--- config.mk ---
export PLATFORM = ihp-sg13g2
export DESIGN_NAME = im_port_arbiter
export DESIGN_NICKNAME = d
export VERILOG_FILES = /design/src/rtl/im_port_arbiter.sv
export SDC_FILE = /design/constraint.sdc
export NUM_CORES = 1
export LEC_CHECK = 0
export BUFFER_PORTS_ARGS = -buffer_cell sg13g2_buf_2
export CORE_AREA = 35 35 98 101
export DETAILED_ROUTE_END_ITERATION = 16
export DIE_AREA = 0 0 133 136
export MAX_ROUTING_LAYER = Metal4
export PLACE_DENSITY = 0.84
export SKIP_LAST_GASP = 1
export SLEW_MARGIN = 5
export SYNTH_ARGS = -nofsm -noshare
export SYNTH_HDL_FRONTEND = slang
export SYNTH_SLANG_ARGS = --single-unit
--- constraint.sdc ---
create_clock -name clk -period 1.7 [get_ports clk]
set_input_delay 0.34 -clock clk [delete_from_list [all_inputs] [get_ports clk]]
set_output_delay 0.34 -clock clk [all_outputs]
set_load 0.05 [all_outputs]
--- src/rtl/im_port_arbiter.sv ---
// Single-port instruction-memory arbiter: loader-only BOOT phase, then RUN phase
// with fetch priority and a burst counter that bounds how long a loader write can wait.
module im_port_arbiter #(
   parameter int ADDR_W    = 10,
   parameter int DATA_W    = 16,
   parameter int MAX_BURST = 4
) (
   input  logic              clk,
   input  logic              rst_n,
   input  logic              ld_req,
   input  logic [ADDR_W-1:0] ld_addr,
   input  logic [DATA_W-1:0] ld_data,
   output logic              ld_ack,
   input  logic              ld_done,
   input  logic              rd_req,
   input  logic [ADDR_W-1:0] rd_addr,
   output logic              rd_gnt,
   output logic              rd_valid,
   output logic [DATA_W-1:0] rd_data,
   output logic              booted,
   output logic              im_en_write,
   output logic [ADDR_W-1:0] im_address,
   output logic [DATA_W-1:0] im_data_in,
   input  logic [DATA_W-1:0] im_data_out
);

   typedef enum logic [0:0] {
      ST_BOOT = 1'b0,
      ST_RUN  = 1'b1
   } state_t;

   localparam logic [3:0] MAX_BURST_C = 4'(MAX_BURST);

   state_t            r_state;
   logic [3:0]        r_bcnt;
   logic              r_rd_valid;
   logic              w_ld_ack;
   logic              w_rd_gnt;
   logic              w_starved;

   assign w_starved = (r_bcnt == MAX_BURST_C);

   // Grant decision: BOOT serves only the loader; RUN favours fetch unless the loader is starved
   always_comb begin
      w_ld_ack = 1'b0;
      w_rd_gnt = 1'b0;
      case (r_state)
         ST_BOOT: begin
            w_ld_ack = ld_req;
         end
         ST_RUN: begin
            if (ld_req && (!rd_req || w_starved)) begin
               w_ld_ack = 1'b1;
            end else if (rd_req) begin
               w_rd_gnt = 1'b1;
            end else begin
               w_ld_ack = 1'b0;
               w_rd_gnt = 1'b0;
            end
         end
         default: begin
            w_ld_ack = 1'b0;
            w_rd_gnt = 1'b0;
         end
      endcase
   end

   // IM port mux; an idle cycle drives all-zero address and data
   always_comb begin
      im_en_write = w_ld_ack;
      im_address  = {ADDR_W{1'b0}};
      im_data_in  = {DATA_W{1'b0}};
      if (w_ld_ack) begin
         im_address = ld_addr;
         im_data_in = ld_data;
      end else if (w_rd_gnt) begin
         im_address = rd_addr;
      end else begin
         im_address = {ADDR_W{1'b0}};
      end
   end

   // Phase FSM, burst counter and read-return valid flag
   always_ff @(posedge clk or negedge rst_n) begin
      if (!rst_n) begin
         r_state    <= ST_BOOT;
         r_bcnt     <= 4'd0;
         r_rd_valid <= 1'b0;
      end else begin
         r_rd_valid <= w_rd_gnt;
         case (r_state)
            ST_BOOT: begin
               if (ld_done) begin
                  r_state <= ST_RUN;
               end
            end
            ST_RUN: begin
               r_state <= ST_RUN;
            end
            default: begin
               r_state <= ST_BOOT;
            end
         endcase
         if (!ld_req || w_ld_ack) begin
            r_bcnt <= 4'd0;
         end else if (w_rd_gnt) begin
            r_bcnt <= r_bcnt + 4'd1;
         end
      end
   end

   assign ld_ack   = w_ld_ack;
   assign rd_gnt   = w_rd_gnt;
   assign rd_valid = r_rd_valid;
   assign rd_data  = r_rd_valid ? im_data_out : {DATA_W{1'b0}};
   assign booted   = (r_state == ST_RUN);

endmodule

==> out/metrics.csv, run 1 <==
metric,value,unit
ANT cells,0,
"top cells by area, synth","dfrbpq_1 (27%), and2_1 (26%), a21o_1 (12%)",
setup slack after layout,0.2086,ns
num ports,104,
area added between synthesis and finish,86.68,%
gr usage total,6.175,%
DRT antenna net count,0,
Hold Path Class,reg2reg,
Syn Inst Count,92,
RSZ-0062 raised after global routing,false,
"non-filler cells, final",200,
CP Capture Type,output pin,
crit path max fanout,8,
setup TNS,0,ns
CTS max path bufs,2,
Synth Cell Area,1103,um2
warnings from Yosys,1,
"Hold Vio Cnt, Final",0,
Power Dens Cells,240.2,nW/um2
die footprint,18090,um2
# DRC,0,
Fmax,670.5,MHz
PostCTS Resize Cnt,0,
outcome,"finished, final reports clean",
Slew Limit Fails,0,
PortBufs,103,
hold slack,0.3253,ns
#FFs+latches synth,6,
first-pass GRT wire length,7.934,mm
combinational power share,48.1,%
CTS tree,built,
WS Path Type,reg2out,
final setup fails,0,
Num CTS Buffers,3,
Final Skew,0.0009357,ns
GRT overflow,0,
worst slew pin tran,0.1559,ns
Net Switching,182.5,uW
root buffer cell,buf_2,
first drt pass iteration count,3,
core area,3803,um2
Netlist cell types,16,
Routed WL,6.383,mm
tapcells inserted,0,
Vias/cell,4.390,
"Period Utilization, post-route",87.73,%
Post-CTS Repair Setup Buffers,0,
"Clk Latency, worst-skew pair",0.14,ns
P_int,312.1,uW
Total Nets Final,259,
sequential power share,39.0,%
startpoint type of the worst setup path,register,
Slew headroom,93.78,%
Placed Instances,197,
switching share of total power,36.89,%
DRT iter0 DRCs,28,
Sink Count,6,
Tmin final,1.491,ns
Die Span Y,136,um
share of layout cells above drive strength 1,55.00,%
hpwl dp,6.035,mm
Rows,16,
Post-CTS Hold Fix Bufs,0,
RePlAce Congestion,0.7665,
vias in the first global route,877,
Synth area leader,dfrbpq_1,
worst vdd ir,1.962,mV
routed len/inst,31.92,um
leak pwr,122.0,nW
total number of vias,878,
H-Tree Depth,1,
CP Data Arrival Time,1.15,ns
initial antenna violation count,0,
clock power share,13.0,%
Initial Utilization,29.01,%
die width,133,um
Max-Cap Viols,0,
CP required,1.36,ns
top cell type's share of synthesized area,26.64,%
"Reg clk slew, reported paths",0.04,ns
largest net degree at the start of global routing,9,
total power,494.7,uW
max-fanout violation count,0,
post-synthesis net count,149,
post-synthesis sequential area ratio,26.64,%
mean post-synth cell area,11.99,um2
pre-CTS setup slack,0.2662,ns
[layer usage]
layer   global-route usage (%)  up-vias  wire length [um]
Metal3                   10.89        4              4363
Metal2                   6.237      369              2011
Metal4                       0        0                 7
Metal5                       -        -                 0
Metal1                       -      505                 -
[power by group through the flow]
stage | logic (mW) | clock network [mW] | registers (mW)
CTS | 0.239 | 0.0650 | 0.193
global placement | 0.236 | 0 | 0.195
detailed placement | 0.238 | 0 | 0.195
floorplan | 0.139 | 0 | 0.197
finish | 0.238 | 0.0641 | 0.193
global route | 0.249 | 0.0702 | 0.193
[cells by family (layout without fill, tap and decap cells)]
kind of cell | Yosys count | in the layout | synth area share [%]
simple gates | 66 | 66 | 50.82
compound gates | 11 | 11 | 12.83
flops | 6 | 6 | 26.64
buf+inv | 6 | 114 | 5.757
xor+xnor | 3 | 3 | 3.947
[synthesized netlist by cell type]
library cell,number
nor2_1,13
xor2_1,1
nand2_1,13
and2_1,32
xnor2_1,2
dfrbpq_1,6
nor2b_2,2
a21oi_2,1
buf_8,1
buf_1,3
or2_1,1
a21o_1,10
nand3_1,2
nor2b_1,2
nor2_2,1
buf_2,2
[flip-flops by register name (all words and copies together), names as in the netlist]
register / flops
r_bcnt: 4
booted: 1
rd_valid: 1
[path summary, 6_finish.rpt]
path	startpoint	endpoint	cells after the start	slack, ns
min in group asynchronous	rst_n	booted	1	0.42
worst min-delay path	booted	booted	1	0.33
worst max-delay path	r_bcnt[2]	im_data_in[8]	6	0.21
worst max register to register	r_bcnt[0]	r_bcnt[1]	4	0.89
worst min register to register	booted	booted	1	0.33
max in group asynchronous	rst_n	r_bcnt[3]	1	1.26
[metrics by stage]
stage | area (um2) | utilization (%)
3_3_place_gp | 2032 | 53.44
6_report | 2059 | 54.15
3_5_place_dp | 2032 | 53.44
2_1_floorplan | 1103 | -
5_1_grt | 2059 | 54.15
4_1_cts | 2059 | 54.15
[critical path, stage by stage (launching register included)]
cell and delay [ns]:
dfrbpq_1 0.21, nor2b_2 0.14, a21oi_2 0.13, nor2b_2 0.11, buf_1 0.16, and2_1 0.12, buf_2 0.15
[placed cells by master, fill, tap and decap left out]
master	synthesis	layout
nand3_1	2	2
nand2_1	13	13
xnor2_1	2	2
or2_1	1	1
buf_1	3	8
buf_2	2	106
a21o_1	10	10
xor2_1	1	1
a21oi_2	1	1
dfrbpq_1	6	6
nor2b_1	2	2
and2_1	32	32
nor2_2	1	1
nor2_1	13	13
nor2b_2	2	2
[layout make-up]
| cell class | count | area, um2 |
|---|---|---|
| sequential | 6 | 293.9 |
| timing repair buffer | 111 | 992.5 |
| fill | 240 | 1744 |
| multi-input combinational | 80 | 745.7 |
| clock buffer | 3 | 27.22 |
Power figures use the tool's default switching activity.
==> run 2, diff against run 1 <==
--- a/config.mk
+++ b/config.mk
@@ -10,7 +10,7 @@
 export DETAILED_ROUTE_END_ITERATION = 16
 export DIE_AREA = 0 0 133 136
 export MAX_ROUTING_LAYER = Metal4
-export PLACE_DENSITY = 0.84
+export PLACE_DENSITY = 0.8
 export SKIP_LAST_GASP = 1
 export SLEW_MARGIN = 5
 export SYNTH_ARGS = -nofsm -noshare
==> out/metrics.csv, run 2 (synthesis gave the netlist of run 1 again) <==
metric,value,unit,change
setup TNS,0,ns,unchanged
DRT antenna net count,0,,unchanged
Initial Utilization,29.01,%,unchanged
core area,3803,um2,unchanged
max FFs per register,4,,unchanged
worst vdd ir,2.724,mV,+39%
root buffer cell,buf_2,,
Total Nets Final,260,,+0.39%
slowest cell on the critical path,dfrbpq_1,,
Max-Cap Viols,0,,unchanged
total number of vias,876,,-0.23%
"Reg clk slew, reported paths",0.04,ns,about the same
CP required,1.36,ns,about the same
die width,133,um,unchanged
vias in the first global route,864,,-1.5%
Vias/cell,4.358,,-0.72%
final setup fails,0,,unchanged
PostCTS Resize Cnt,0,,unchanged
H-Tree Depth,1,,unchanged
"Hold Vio Cnt, Final",0,,unchanged
most frequent cells in the layout,"buf_2 (106), and2_1 (32), nor2_1 (13), nand2_1 (13), a21o_1 (10)",,
CP Data Arrival Time,1.10,ns,-0.05 ns
Biggest register,r_bcnt,,
"Clk Latency, worst-skew pair",0.14,ns,about the same
"Period Utilization, post-route",84.68,%,-3.1 points
Slew Limit Fails,0,,unchanged
area added between synthesis and finish,87.34,%,
Tmin final,1.440,ns,-0.05192 ns
Fmax,694.7,MHz,+3.6%
worst path cell trace,"nor2b_2, a21oi_2, nor2b_2, buf_1, and2_1, buf_2",,
first-pass GRT wire length,7.725,mm,-2.6%
ANT cells,0,,unchanged
gr usage total,6.059,%,-0.12 points
Most common cell on crit path,nor2b_2,,
Placed Area,2039,um2,+0.36%
routed len/inst,31.66,um,-0.81%
worst slew pin tran,0.1544,ns,-0.001500 ns
CP Capture Type,output pin,,
CP Depth,6,,unchanged
hpwl dp,5.957,mm,-1.3%
Post-CTS Hold Fix Bufs,0,,unchanged
PortBufs,103,,unchanged
fin area,2067,um2,+0.35%
Die Span Y,136,um,unchanged
reg2reg path depth,4,,unchanged
Power Dens Cells,239.3,nW/um2,-0.39%
WS Path Type,reg2out,,
startpoint type of the worst setup path,register,,
tapcells inserted,0,,unchanged
Final Skew,0.002147,ns,+0.001211 ns
hold-critical path depth,1,,unchanged
dominant delay contributor by cell family on the critical path,simple AND/OR/NAND/NOR gates,,
initial antenna violation count,0,,unchanged
GRT overflow,0,,unchanged
Rows,16,,unchanged
leak pwr,121.3,nW,-0.56%
# DRC,0,,unchanged
"commonest non-fill, non-tap cell in the layout",buf_2,,
max-fanout violation count,0,,unchanged
num ports,104,,unchanged
DRT iter0 DRCs,35,,+25%
CP peak stage delay,0.20,ns,about the same
share of layout cells above drive strength 1,54.73,%,-0.27 points
RSZ-0062 raised after global routing,false,,
outcome,"finished, final reports clean",,
Hold Path Class,reg2reg,,
Sink Count,6,,unchanged
RePlAce Congestion,0.8019,,+4.6%
crit path max fanout,8,,unchanged
first drt pass iteration count,3,,unchanged
CP Buf/Inv Count,2,,unchanged
Num CTS Buffers,3,,unchanged
Post-CTS Repair Setup Buffers,0,,unchanged
Routed WL,6.363,mm,-0.31%
die footprint,18090,um2,unchanged
Slew headroom,93.84,%,about the same
CTS tree,built,,
largest net degree at the start of global routing,9,,unchanged
CTS max path bufs,2,,unchanged
## run 2: where the power goes
group	switching, mW	total (mW)	internal, mW
registers	0.00313	0.193	0.190
logic	0.149	0.237	0.0876
clock network	0.0296	0.0642	0.0346
total	0.182	0.494	0.312
## run 2: layout make-up
cell class              count  area, um2
fillers                   244       1736
repair buffers            112      999.7
multi-input cells          80      745.7
flip-flops and latches      6      293.9
clock buffers               3      27.22
## run 2: per-layer routing
layer / share of wire (%) / wire, um / GRT usage, % / up-vias
Metal4: 0.047 / 3 / 0 / 0
Metal1: - / - / - / 507
Metal2: 32 / 2055 / 6.060 / 367
Metal3: 68 / 4305 / 10.73 / 2
Metal5: 0 / 0 / - / -
## run 2: final timing paths
check / start / to / slack, ns
worst min-delay path: r_bcnt[0] / r_bcnt[0] / 0.33
worst min register to register: r_bcnt[0] / r_bcnt[0] / 0.33
worst max register to register: r_bcnt[0] / r_bcnt[1] / 0.90
min in group asynchronous: rst_n / r_bcnt[2] / 0.42
worst max-delay path: r_bcnt[2] / im_data_in[1] / 0.26
max in group asynchronous: rst_n / rd_valid / 1.26
## run 2: per-stage QoR
| stage | setup slack [ns] | power, mW | hold slack, ns | utilization (%) | cells |
|---|---|---|---|---|---|
| global route | 0.1519 | 0.5137 | 0.3467 | 54.34 | 201 |
| floorplan | 0.3669 | 0.3357 | 0.2933 | - | 92 |
| CTS | 0.2422 | 0.4969 | 0.3326 | 54.34 | 201 |
| finish | 0.2605 | 0.4945 | 0.3259 | 54.34 | 201 |
| global placement | 0.2728 | 0.4311 | 0.3152 | 53.63 | 198 |
| detailed placement | 0.2555 | 0.4332 | 0.3214 | 53.63 | 198 |
